`config.mk`:
```
export PLATFORM = ihp-sg13g2
export DESIGN_NAME = freq_display_driver_flat
export DESIGN_NICKNAME = d
export VERILOG_FILES = /design/src/rtl/freq_display_driver_if.sv /design/src/rtl/freq_display_driver.sv /design/src/flat_wrapper.sv
export SDC_FILE = /design/constraint.sdc
export NUM_CORES = 1
export LEC_CHECK = 0
export BUFFER_PORTS_ARGS = -buffer_cell sg13g2_buf_2
export CAP_MARGIN = 20
export CORE_MARGIN = 25
export CORE_UTILIZATION = 30
export DETAILED_ROUTE_END_ITERATION = 16
export GPL_ROUTABILITY_DRIVEN = 0
export MAX_ROUTING_LAYER = Metal4
export PLACE_DENSITY = 0.42
export SETUP_SLACK_MARGIN = 0.15
export SYNTH_ARGS = -nofsm -noshare
export SYNTH_HDL_FRONTEND = slang
export SYNTH_SLANG_ARGS = --single-unit
export TNS_END_PERCENT = 5
```
`constraint.sdc`:
```
create_clock -name clk -period 2.3 [get_ports clk]
set_input_delay 0.23 -clock clk [delete_from_list [all_inputs] [get_ports clk]]
set_output_delay 0.23 -clock clk [all_outputs]
set_load 0.005 [all_outputs]
```
`src/rtl/freq_display_driver_if.sv`:
```
// freq_display_driver_if: freq_C2 input and BCD/display outputs of the frequency display driver
interface freq_display_driver_if;
  logic [22:0] freq_C2;
  logic [27:0] freq_bcd;
  logic        bcd_valid;
  logic        busy;
  logic [6:0]  seg;
  logic [6:0]  an;
  modport master (output freq_C2, input freq_bcd, bcd_valid, busy, seg, an);
  modport slave  (input freq_C2, output freq_bcd, bcd_valid, busy, seg, an);
endinterface

```
`src/rtl/freq_display_driver.sv`:
```
// freq_display_driver: sequential double-dabble of freq_C2 into BCD, driving a blanked 7-digit scan display
module freq_display_driver #(
  parameter int CLK_FREQ     = 200000000,
  parameter int SCAN_RATE_HZ = 8000,
  parameter bit SEG_ACTIVE_LOW = 1'b1
) (
  input logic clk,
  input logic rst,
  freq_display_driver_if.slave bus
);
  localparam int SCAN_DIV = CLK_FREQ / SCAN_RATE_HZ;
  localparam int CW = $clog2(SCAN_DIV);
  localparam logic [6:0] OFF = SEG_ACTIVE_LOW ? 7'h7F : 7'h00;
  typedef enum logic [1:0] {IDLE, CONVERT, COMMIT} state_e;
  state_e state_q, state_d;
  logic [22:0] bin_q, bin_d, last_q, last_d;
  logic [27:0] acc_q, acc_d, bcd_q, bcd_d, adj;
  logic [4:0] bit_q, bit_d;
  logic pend_q, pend_d, valid_q, valid_d;
  logic [CW-1:0] cnt_q, cnt_d;
  logic [2:0] dig_q, dig_d;
  logic [6:0] seg_q, seg_d, an_q, an_d;
  logic [3:0] nib;
  logic start, wrap, shown, busy;
  function automatic logic [6:0] enc(input logic [3:0] n);
    case (n)
      4'd0: enc = 7'h3F;
      4'd1: enc = 7'h06;
      4'd2: enc = 7'h5B;
      4'd3: enc = 7'h4F;
      4'd4: enc = 7'h66;
      4'd5: enc = 7'h6D;
      4'd6: enc = 7'h7D;
      4'd7: enc = 7'h07;
      4'd8: enc = 7'h7F;
      4'd9: enc = 7'h6F;
      default: enc = 7'h00;
    endcase
  endfunction
  // pending forces one conversion after reset even if freq_C2 equals the cleared last_val
  assign start = (state_q == IDLE) && (pend_q || bus.freq_C2 != last_q);
  always_ff @(posedge clk)
    state_q <= rst ? IDLE : state_d;
  always_comb begin
    state_d = (state_q == IDLE) ? (start ? CONVERT : IDLE) :
              (state_q == CONVERT) ? (bit_q == 5'd22 ? COMMIT : CONVERT) : IDLE;
  end
  always_comb begin
    busy = (state_q != IDLE);
  end
  always_comb begin
    adj = acc_q;
    for (int i = 0; i < 7; i++)
      adj[4*i +: 4] = (acc_q[4*i +: 4] >= 4'd5) ? acc_q[4*i +: 4] + 4'd3 : acc_q[4*i +: 4];
    bin_d   = start ? bus.freq_C2 : (state_q == CONVERT) ? bin_q << 1 : bin_q;
    acc_d   = start ? 28'd0 : (state_q == CONVERT) ? (adj << 1) | {27'd0, bin_q[22]} : acc_q;
    bit_d   = start ? 5'd0 : (state_q == CONVERT) ? bit_q + 5'd1 : bit_q;
    last_d  = start ? bus.freq_C2 : last_q;
    pend_d  = start ? 1'b0 : pend_q;
    bcd_d   = (state_q == COMMIT) ? acc_q : bcd_q;
    valid_d = valid_q | (state_q == COMMIT);
  end
  // a digit is lit when it or any more significant digit is nonzero; units always lit
  always_comb begin
    wrap  = (cnt_q == CW'(SCAN_DIV - 1));
    cnt_d = wrap ? '0 : cnt_q + 1'b1;
    dig_d = wrap ? (dig_q == 3'd6 ? 3'd0 : dig_q + 3'd1) : dig_q;
    nib   = bcd_q[{dig_d, 2'b00} +: 4];
    shown = valid_q && (dig_d == 3'd0 || (bcd_q >> {dig_d, 2'b00}) != 28'd0);
    seg_d = wrap ? (shown ? enc(nib) : 7'd0) ^ OFF : seg_q;
    an_d  = wrap ? (shown ? 7'd1 << dig_d : 7'd0) ^ OFF : an_q;
  end
  always_ff @(posedge clk)
    if (rst) begin
      bin_q   <= '0;
      last_q  <= '0;
      acc_q   <= '0;
      bcd_q   <= '0;
      bit_q   <= '0;
      pend_q  <= 1'b1;
      valid_q <= 1'b0;
      cnt_q   <= '0;
      dig_q   <= '0;
      seg_q   <= OFF;
      an_q    <= OFF;
    end else begin
      bin_q   <= bin_d;
      last_q  <= last_d;
      acc_q   <= acc_d;
      bcd_q   <= bcd_d;
      bit_q   <= bit_d;
      pend_q  <= pend_d;
      valid_q <= valid_d;
      cnt_q   <= cnt_d;
      dig_q   <= dig_d;
      seg_q   <= seg_d;
      an_q    <= an_d;
    end
  assign bus.freq_bcd  = bcd_q;
  assign bus.bcd_valid = valid_q;
  assign bus.busy      = busy;
  assign bus.seg       = seg_q;
  assign bus.an        = an_q;
endmodule

```
`src/flat_wrapper.sv`:
```
// flat-port wrapper written by rule: the top's interface ports become plain ports
module freq_display_driver_flat 
#(
  parameter int CLK_FREQ     = 200000000,
  parameter int SCAN_RATE_HZ = 8000,
  parameter bit SEG_ACTIVE_LOW = 1'b1
)
  (clk, rst, bus_freq_C2, bus_freq_bcd, bus_bcd_valid, bus_busy, bus_seg, bus_an);
  freq_display_driver_if bus_i ();
  input logic clk;
  input logic rst;
  input wire logic [$bits(bus_i.freq_C2)-1:0] bus_freq_C2;
  output wire logic [$bits(bus_i.freq_bcd)-1:0] bus_freq_bcd;
  output wire logic [$bits(bus_i.bcd_valid)-1:0] bus_bcd_valid;
  output wire logic [$bits(bus_i.busy)-1:0] bus_busy;
  output wire logic [$bits(bus_i.seg)-1:0] bus_seg;
  output wire logic [$bits(bus_i.an)-1:0] bus_an;
  assign bus_i.freq_C2 = bus_freq_C2;
  assign bus_freq_bcd = bus_i.freq_bcd;
  assign bus_bcd_valid = bus_i.bcd_valid;
  assign bus_busy = bus_i.busy;
  assign bus_seg = bus_i.seg;
  assign bus_an = bus_i.an;
  freq_display_driver #(.CLK_FREQ(CLK_FREQ), .SCAN_RATE_HZ(SCAN_RATE_HZ), .SEG_ACTIVE_LOW(SEG_ACTIVE_LOW)) u_core (.clk(clk), .rst(rst), .bus(bus_i));
endmodule
```
==> flow_summary.toml, run 1 <==
[placement]
dp_hpwl_um = 24600
port_buffers = 68
dp_cells = 1149
dp_slack_ns = 0.116

[cts]
cts_tree = "done"
cts_sinks = 143
clk_pin_slew_ns = 0.03
clockRootBuffer = "buf_8"
cts_buffers = 49
cts_buffer_depth = 3
cts_max_level = 5
clk-insertion-delay-late_ns = 0.38

[die]
core_um2 = 47000
die_h_um = 268
ios = 69
dieArea_um2 = 72100
fp.dieW_um = 268
nWellTaps = 0
std_cell_rows = 57
start_util_pct = 30.5

[power_and_ir_drop]
power_density_nw_per_um2 = 380
netSwitchingPower_w = 0.00114
p_sw_share_pct = 17.0
p_leak_nw = 1900
peakVddDrop_mv = 25.7
p_seq_share_pct = 51.2
clockPowerShare_pct = 45.2
p_int_w = 0.00557
combPwrFrac_pct = 3.6

[synthesis]
yosysTopAreaCell = "dfrbpq_1"
syn_area_um2 = 14300
synth_most_common_cell = "dfrbpq_1"
syn_area_per_cell_um2 = 15.2
ys_seq_elements = 143
yosysSeqAreaShare_pct = 48.9
synth_cells = 943
ys_top_cells_by_area = "dfrbpq_1 49%, a21oi_1 8.0%, nand2_1 7.0%, o21ai_1 5.3%, nor2_1 4.6%"
synthFlopType = "dfrbpq_1"
synthTopCellsByCount = "143 x dfrbpq_1, 138 x nand2_1, 126 x a21oi_1"
synthDistinctLibCells = 36
synth_top_area_share_pct = 48.9
yosys_warnings = 1

[sta]
slew_headroom_pct = 81.0
max_freq_mhz = 490
finalSetupTns_ns = 0
rsz0062_at_grt = "yes"
hold_viol_final = 0
setup_slack_ns = 0.260
finalSetupViolations = 0
fin_skew_ns = 0.0157
post-route-period-util_pct = 88.7
drv_fanout = 1
max_slew.worst_pin.slew_ns = 0.475
slew_viol_final = 0
fin_crit_ns = 2.04

[global_routing]
grt_use_total_pct = 8.22
grt_start_max_net_pins = 17
grt_antenna_before_repair = 0
grt_pass1_wl_um = 49900
grt_pass1_vias = 7421
gr-total-overflow = 0

[route]
drcViolationCount = 0
wl_per_cell_um = 26.4
avgViaCountPerCell = 5.81
num_vias = 7143
drt-initial-drc-count = 409
routed_wirelength_um = 32400
drtAntennaViolNets = 0
drt_first_pass_iters = 4

[critical_path]
reg2reg_depth = 12
crit_type = "reg2reg"
cp-start-kind = "register"
arrival_ns = 2.30
critPathCaptureType = "register"
required_ns = 2.56
path_max_fanout = 8

[finish]
area_delta_synth_final_pct = 23.3
diodes = 0
fin_cells = 1229
drive_gt1_share_pct = 11.8
nNetsFinal = 1241

[job]
cap_violations = 0

[hold_path]
whs_path_depth = 3
hp-class = "in2reg"

[outcome]
status = "finished, violations left"
violations = "max-fanout violations"
==> critical path, cell delays in order, from the launching register on <==
cell and delay, ns:
dfrbpq_1 0.20, or2_2 0.16, nor4_2 0.21, buf_4 0.18, nand4_1 0.18, buf_1 0.15
a21o_1 0.14, a21oi_1 0.08, a22oi_1 0.08, nand3b_1 0.20, nand2_1 0.09, a21oi_2 0.15
a21oi_1 0.10
==> metrics by stage <==
stage / hold slack, ns / area (um2) / utilization (%) / total power, W
after floorplan: 0.273 / 15400 / - / 0.00362
after global placement: 0.286 / 15900 / 33.8 / 0.00371
after detailed placement: 0.289 / 15900 / 33.8 / 0.00371
after CTS: 0.00292 / 17500 / 37.2 / 0.00677
after global routing: 0.00142 / 17700 / 37.6 / 0.00696
final: 0.0427 / 17700 / 37.6 / 0.00671
==> flip-flops by register name, indices dropped and copies added, names as in the netlist <==
register              cells
u_core.bit_q              5
u_core.bus.an             7
u_core.bin_q             23
u_core.cnt_q             15
u_core.bus.freq_bcd      28
u_core.pend_q             1
u_core.state_q            2
u_core.bus.seg            7
u_core.last_q            23
u_core.bus.bcd_valid      1
u_core.dig_q              3
u_core.acc_q             28
==> path summary, 6_finish.rpt <==
kind                                                     from                       endpoint  slack (ns)
worst max-delay path               u_core.cnt_q[3]$_SDFF_PP0_  u_core.bus.an[3]$_SDFFE_PP1P_        0.26
worst min register to register  u_core.bin_q[13]$_SDFFE_PP0P_  u_core.bin_q[13]$_SDFFE_PP0P_        0.29
worst min-delay path                           bus_freq_C2[4]  u_core.last_q[4]$_SDFFE_PP0P_        0.04
worst max register to register     u_core.cnt_q[3]$_SDFF_PP0_  u_core.bus.an[3]$_SDFFE_PP1P_        0.26
==> power by group through the flow <==
stage                     Sequential (W)  Combinational, W  Clock, W
final                            0.00344          0.000240   0.00303
after global routing             0.00344          0.000278   0.00323
after CTS                        0.00344          0.000241   0.00309
after detailed placement         0.00347          0.000239         0
after global placement           0.00347          0.000241         0
after floorplan                  0.00346          0.000165         0
==> area by class of cell <==
class	count	area (um2)
Clock buffer	49	1500
Clock inverter	15	81.6
Fill cell	3074	29300
Inverter	23	125
Multi-Input combinational cell	684	6490
Sequential cell	143	7010
Tie cell	143	1040
Timing Repair Buffer	172	1410
==> kinds of logic (layout without fill, tap and decap cells) <==
| logic type | after synthesis | after routing | share of synthesized area (%) |
|---|---|---|---|
| AOI/OAI and AO/OA | 268 | 268 | 18.1 |
| DFF | 143 | 143 | 48.9 |
| muxes | 5 | 5 | 0.773 |
| xor gates and xnor gates | 49 | 49 | 4.97 |
| other | 1 | 143 | 0.0507 |
| and+or+nand+nor | 362 | 362 | 21.1 |
| buffers and inverters | 115 | 259 | 6.09 |
==> cells in the final DEF (no fill, tap or decap), drive strengths merged, types with 4 or more instances in the layout <==
master  instances
nor2           91
or3             8
nor4           15
nor2b          13
o21ai          83
tiehi         143
a221oi         10
a22oi          44
nand2b         11
xor2           26
and2           14
xnor2          23
inv            38
mux2            4
nand2         139
or2             9
nand3          19
nor3           19
a21oi         129
buf           220
dfrbpq        143
nand4          18
==> layer usage <==
| metal | vias to the layer above | part of all wire (%) | routed length, um | track usage [%] |
|---|---|---|---|---|
| Metal5 | - | 0 | 0 | - |
| Metal4 | 0 | 3.7 | 1190 | 0.113 |
| Metal3 | 145 | 47 | 15400 | 10.3 |
| Metal2 | 3239 | 49 | 15900 | 13.6 |
| Metal1 | 3759 | - | - | - |
==> repair_timing <==
| item | in CTS | in global routing |
|---|---|---|
| gates resized for setup | 1 | 16 |
| hold buffers | 0 | 1 |
| hold endpoints to repair | 0 | 1 |
| endpoints found under the setup margin | 8 | 13 |
| setup buffers | 0 | 15 |
| pin swaps | 0 | 11 |
No activity file was read; power rests on OpenSTA's default activity.
==> inputs of run 2 (changes only) <==
--- a/config.mk
+++ b/config.mk
@@ -9,6 +9,7 @@
 export CAP_MARGIN = 20
 export CORE_MARGIN = 25
 export CORE_UTILIZATION = 30
+export CTS_BUF_LIST = sg13g2_buf_16
 export DETAILED_ROUTE_END_ITERATION = 16
 export GPL_ROUTABILITY_DRIVEN = 0
 export MAX_ROUTING_LAYER = Metal4
==> flow_summary.toml, run 2 (synthesis results as in run 1) <==
[finish]
diodes = 0
drive_gt1_share_pct = 11.5
area_delta_synth_final_pct = 28.1
nNetsFinal = 1241
final_cell_mix = "143 x dfrbpq_1, 143 x tiehi, 138 x nand2_1"
fin_util_pct = 39.1
fillers = 3022

[critical_path]
reg2reg_depth = 12
path_max_fanout = 8
cp-start-kind = "register"
crit_type = "reg2reg"
cp_top_family = "simple AND/OR/NAND/NOR gates"
regToRegStartpoint = "u_core.cnt_q[3]$_SDFF_PP0_"
critPathCaptureType = "register"
path_cells = "or2_2, or4_1, buf_1, o21ai_1, and2_2, nand4_1, o21ai_1, buf_1, nand2b_1, a21oi_1, nor3_1, a21oi_1"
crit_buf_inv = 2
r2r_end = "u_core.bus.seg[6]$_SDFFE_PP1P_"
required_ns = 2.46
ff2ff_setup_slack_ns = 0.24
arrival_ns = 2.22
cp_slowest_cell = "or4_1"
slowest_delay_ns = 0.26

[global_routing]
gr-total-overflow = 0
grt_pass1_vias = 7441
grt_start_max_net_pins = 17
grt_antenna_before_repair = 0
grt_pass1_wl_um = 50000
grt_use_total_pct = 8.24

[sta]
fin_crit_ns = 2.06
max_slew.worst_pin.slew_ns = 0.479
slew_viol_final = 0
drv_fanout = 1
finalSetupViolations = 0
finalSetupTns_ns = 0
fin_hold_ws_ns = 0.113
setup_slack_ns = 0.239
post-route-period-util_pct = 89.6
rsz0062_at_grt = "yes"
fin_skew_ns = 0.00720
max_freq_mhz = 485
hold_viol_final = 0
slew_headroom_pct = 80.9

[die]
std_cell_rows = 57
core_um2 = 47000
nWellTaps = 0
fp.dieW_um = 268
die_h_um = 268
dieArea_um2 = 72100
start_util_pct = 30.5
ios = 69

[job]
cap_violations = 0

[cts]
cts_buffer_depth = 3
cts_buffers = 49
clk-insertion-delay-late_ns = 0.29
cts_max_level = 5
cts_tree = "done"
clockRootBuffer = "buf_16"
clk_pin_slew_ns = 0.02
hold_buffers = 0
cts_sinks = 143

[route]
drcViolationCount = 0
avgViaCountPerCell = 5.87
drt-initial-drc-count = 364
drt_first_pass_iters = 4
num_vias = 7213
routed_wirelength_um = 32500
wl_metal2_um = 16100
dr_wl_metal3_um = 15400
wl_metal4_um = 1030
wl_per_cell_um = 26.5
drtAntennaViolNets = 0

[hold_path]
hp-class = "in2reg"
holdCritStartpoint = "rst"
whs_path_depth = 2
holdPathEnd = "u_core.bin_q[11]$_SDFFE_PP0P_"

[power_and_ir_drop]
p_leak_nw = 1880
power_density_nw_per_um2 = 431
peakVddDrop_mv = 19.8

[placement]
dp_slack_ns = 0.116
dp_hpwl_um = 24600
port_buffers = 68

[outcome]
status = "finished, violations left"
violations = "max-fanout violations"
[run 2: changes by cell type in the layout (fill, tap and decap cells not counted), sizes merged]
cell,before,now
buf,220,221
dlygate4sd3,1,0
[run 2: area by class of cell]
| class | count | area (um2) | area share (%) |
|---|---|---|---|
| inverter | 23 | 125 | 0.683 |
| sequential | 143 | 7010 | 38.2 |
| clock buffer | 49 | 2220 | 12.1 |
| tie | 143 | 1040 | 5.66 |
| timing repair buffer | 172 | 1390 | 7.60 |
| clock inverter | 15 | 81.6 | 0.445 |
| multi-input combinational | 684 | 6470 | 35.3 |
[run 2: where the power goes]
group	switching [W]	total, W	internal [W]
clock network	0.00111	0.00421	0.00310
logic	0.000161	0.000240	0.0000791
registers	0.0000293	0.00345	0.00342
total	0.00130	0.00790	0.00660
[run 2: timing repair]
item                                    CTS  global route
pin swaps                                 0            12
setup buffers                             0            16
endpoints found under the setup margin    8            13
resized for setup                         1            11
[run 2: how the worst max path moves through the flow]
stage                                      from                              to  slack [ns]  cells after the start
global placement     u_core.cnt_q[3]$_SDFF_PP0_  u_core.bus.seg[5]$_SDFFE_PP1P_        0.15                     13
floorplan            u_core.cnt_q[3]$_SDFF_PP0_   u_core.bus.an[3]$_SDFFE_PP1P_        0.39                     12
global route        u_core.cnt_q[12]$_SDFF_PP0_  u_core.bus.seg[6]$_SDFFE_PP1P_        0.08                     12
finish               u_core.cnt_q[3]$_SDFF_PP0_  u_core.bus.seg[6]$_SDFFE_PP1P_        0.24                     12
CTS                  u_core.cnt_q[3]$_SDFF_PP0_  u_core.bus.seg[5]$_SDFFE_PP1P_        0.15                     12
detailed placement   u_core.cnt_q[3]$_SDFF_PP0_  u_core.bus.seg[5]$_SDFFE_PP1P_        0.12                     13
[run 2: worst reg2reg max path, stage delays in order, from the launching register on]
cell and delay [ns]:
dfrbpq_1 0.20, or2_2 0.16, or4_1 0.26, buf_1 0.10, o21ai_1 0.12, and2_2 0.19
nand4_1 0.11, o21ai_1 0.21, buf_1 0.22, nand2b_1 0.13, a21oi_1 0.07, nor3_1 0.10
a21oi_1 0.08
[run 2: per-stage QoR]
stage               cell area (um2)  power, W  instances
finish                        18300   0.00790       1229
global route                  18300   0.00814       1229
CTS                           18200   0.00797       1213
detailed placement            15900   0.00371       1149
global placement              15900   0.00371       1149
floorplan                     15400   0.00362       1085
[run 2: routing by layer]
metal | share of wire [%] | vias to the layer above | GRT usage, %
Metal5 | 0 | - | -
Metal4 | 3.2 | 0 | 0.142
Metal3 | 47 | 155 | 10.2
Metal2 | 50 | 3298 | 13.8
Metal1 | - | 3760 | -
==> inputs of run 3 (changes only) <==
--- a/config.mk
+++ b/config.mk
@@ -7,6 +7,7 @@
 export LEC_CHECK = 0
 export BUFFER_PORTS_ARGS = -buffer_cell sg13g2_buf_2
 export CAP_MARGIN = 20
+export CORE_ASPECT_RATIO = 0.75
 export CORE_MARGIN = 25
 export CORE_UTILIZATION = 30
 export CTS_BUF_LIST = sg13g2_buf_16
==> flow_summary.toml, run 3 (synthesis results as in run 1) <==
[outcome]
status = "finished, violations left"
violations = "max-fanout violations"

[route]
drtAntennaViolNets = 0
routed_wirelength_um = 32900
avgViaCountPerCell = 5.77
drt-initial-drc-count = 307
drt_first_pass_iters = 4
num_vias = 7096
drcViolationCount = 0
wl_per_cell_um = 26.7

[finish]
final_cell_mix = "143 x dfrbpq_1, 143 x tiehi, 137 x nand2_1"
diodes = 0
area_delta_synth_final_pct = 28.5
nNetsFinal = 1242
drive_gt1_share_pct = 12.2

[cts]
clk-insertion-delay-late_ns = 0.29
cts_tree = "done"
cts_buffer_depth = 3
cts_sinks = 143
cts_max_level = 5
cts_buffers = 49
clockRootBuffer = "buf_16"
clk_pin_slew_ns = 0.02

[power_and_ir_drop]
combPwrFrac_pct = 3.1
peakVddDrop_mv = 25.5
power_density_nw_per_um2 = 429
p_leak_nw = 1850
clockPowerShare_pct = 53.2
p_int_w = 0.00660
p_sw_share_pct = 16.4
netSwitchingPower_w = 0.00130
p_seq_share_pct = 43.6

[global_routing]
gr-total-overflow = 0
grt_pass1_wl_um = 50500
grt_start_max_net_pins = 17
grt_use_total_pct = 8.33
grt_pass1_vias = 7499
grt_antenna_before_repair = 0

[die]
std_cell_rows = 49
start_util_pct = 30.7
nWellTaps = 0
fp.dieW_um = 302
dieArea_um2 = 72300
ios = 69
core_um2 = 46600
die_h_um = 239

[critical_path]
ff2ff_setup_slack_ns = 0.19
required_ns = 2.46
crit_type = "reg2reg"
crit_start = "u_core.cnt_q[12]$_SDFF_PP0_"
regToRegStartpoint = "u_core.cnt_q[12]$_SDFF_PP0_"
path_max_fanout = 7
r2r_end = "u_core.bus.seg[3]$_SDFFE_PP1P_"
reg2reg_depth = 11
cp-start-kind = "register"
arrival_ns = 2.28
setup.worst_path.end = "u_core.bus.seg[3]$_SDFFE_PP1P_"
critPathCaptureType = "register"

[sta]
setup_slack_ns = 0.186
slew_viol_final = 0
finalSetupViolations = 0
max_slew.worst_pin.slew_ns = 0.430
finalSetupTns_ns = 0
drv_fanout = 1
fin_skew_ns = 0.00580
hold_viol_final = 0
slew_headroom_pct = 82.8
max_freq_mhz = 473
post-route-period-util_pct = 91.9
fin_crit_ns = 2.11
rsz0062_at_grt = "yes"

[job]
cap_violations = 0

[placement]
port_buffers = 68
dp_slack_ns = 0.0813
dp_hpwl_um = 25600

[hold_path]
hp-class = "in2reg"
-- run 3: area by class of cell --
| class | count | area [um2] |
|---|---|---|
| Sequential cell | 143 | 7010 |
| Inverter | 23 | 125 |
| Fill cell | 3009 | 28200 |
| Timing Repair Buffer | 173 | 1470 |
| Clock buffer | 49 | 2220 |
| Clock inverter | 15 | 81.6 |
| Tie cell | 143 | 1040 |
| Multi-Input combinational cell | 684 | 6460 |
-- run 3: how the worst min path moves through the flow --
stage / startpoint / end / slack [ns] / cells past startpoint
after floorplan: u_core.bin_q[22]$_SDFFE_PP0P_ / u_core.acc_q[0]$_SDFFE_PP0P_ / 0.27 / 2
after global placement: u_core.bin_q[13]$_SDFFE_PP0P_ / u_core.bin_q[13]$_SDFFE_PP0P_ / 0.29 / 2
after detailed placement: u_core.bin_q[19]$_SDFFE_PP0P_ / u_core.bin_q[19]$_SDFFE_PP0P_ / 0.29 / 2
after CTS: bus_freq_C2[3] / u_core.last_q[3]$_SDFFE_PP0P_ / 0.1 / 3
after global routing: bus_freq_C2[2] / u_core.last_q[2]$_SDFFE_PP0P_ / 0.11 / 3
final: bus_freq_C2[2] / u_core.last_q[2]$_SDFFE_PP0P_ / 0.13 / 3
-- run 3: worst max-delay path, cell delays in order, from the launching register on --
cell and delay, ns:
dfrbpq_1 0.19, or2_1 0.15, or4_1 0.29, buf_1 0.12
nor3_1 0.26, o21ai_1 0.14, and2_1 0.10, a22oi_1 0.18
buf_2 0.18, nand2_1 0.12, a22oi_1 0.17, a21oi_1 0.10
-- run 3: through the flow --
step | utilization [%] | instances | total power [W] | instance area (um2) | hold slack, ns
2_1_floorplan | - | 1085 | 0.00362 | 15400 | 0.273
3_3_place_gp | 34.2 | 1154 | 0.00372 | 16000 | 0.290
3_5_place_dp | 34.2 | 1154 | 0.00372 | 16000 | 0.288
4_1_cts | 39.2 | 1220 | 0.00796 | 18300 | 0.0952
5_1_grt | 39.5 | 1230 | 0.00813 | 18400 | 0.110
6_report | 39.5 | 1230 | 0.00790 | 18400 | 0.134
-- run 3: metal layers --
metal / up-vias / track usage (%) / wire length [um]
Metal1: 3765 / - / -
Metal2: 3237 / 12.4 / 15300
Metal3: 94 / 11.8 / 17200
Metal4: 0 / 0 / 344
Metal5: - / - / 0
-- run 3: what timing repair did --
item	CTS	global route
hold endpoints to repair	0	0
cloned	0	0
setup buffers	2	10
gates resized for setup	0	6
pin swaps	1	10
hold buffers	0	0
setup endpoints to repair	10	13
-- run 3: power by group through the flow --
stage | Combinational [W] | Sequential [W] | Clock (W)
after global placement | 0.000250 | 0.00347 | 0
after global routing | 0.000286 | 0.00345 | 0.00439
after floorplan | 0.000165 | 0.00346 | 0
after CTS | 0.000249 | 0.00345 | 0.00426
after detailed placement | 0.000248 | 0.00347 | 0
final | 0.000249 | 0.00345 | 0.00421
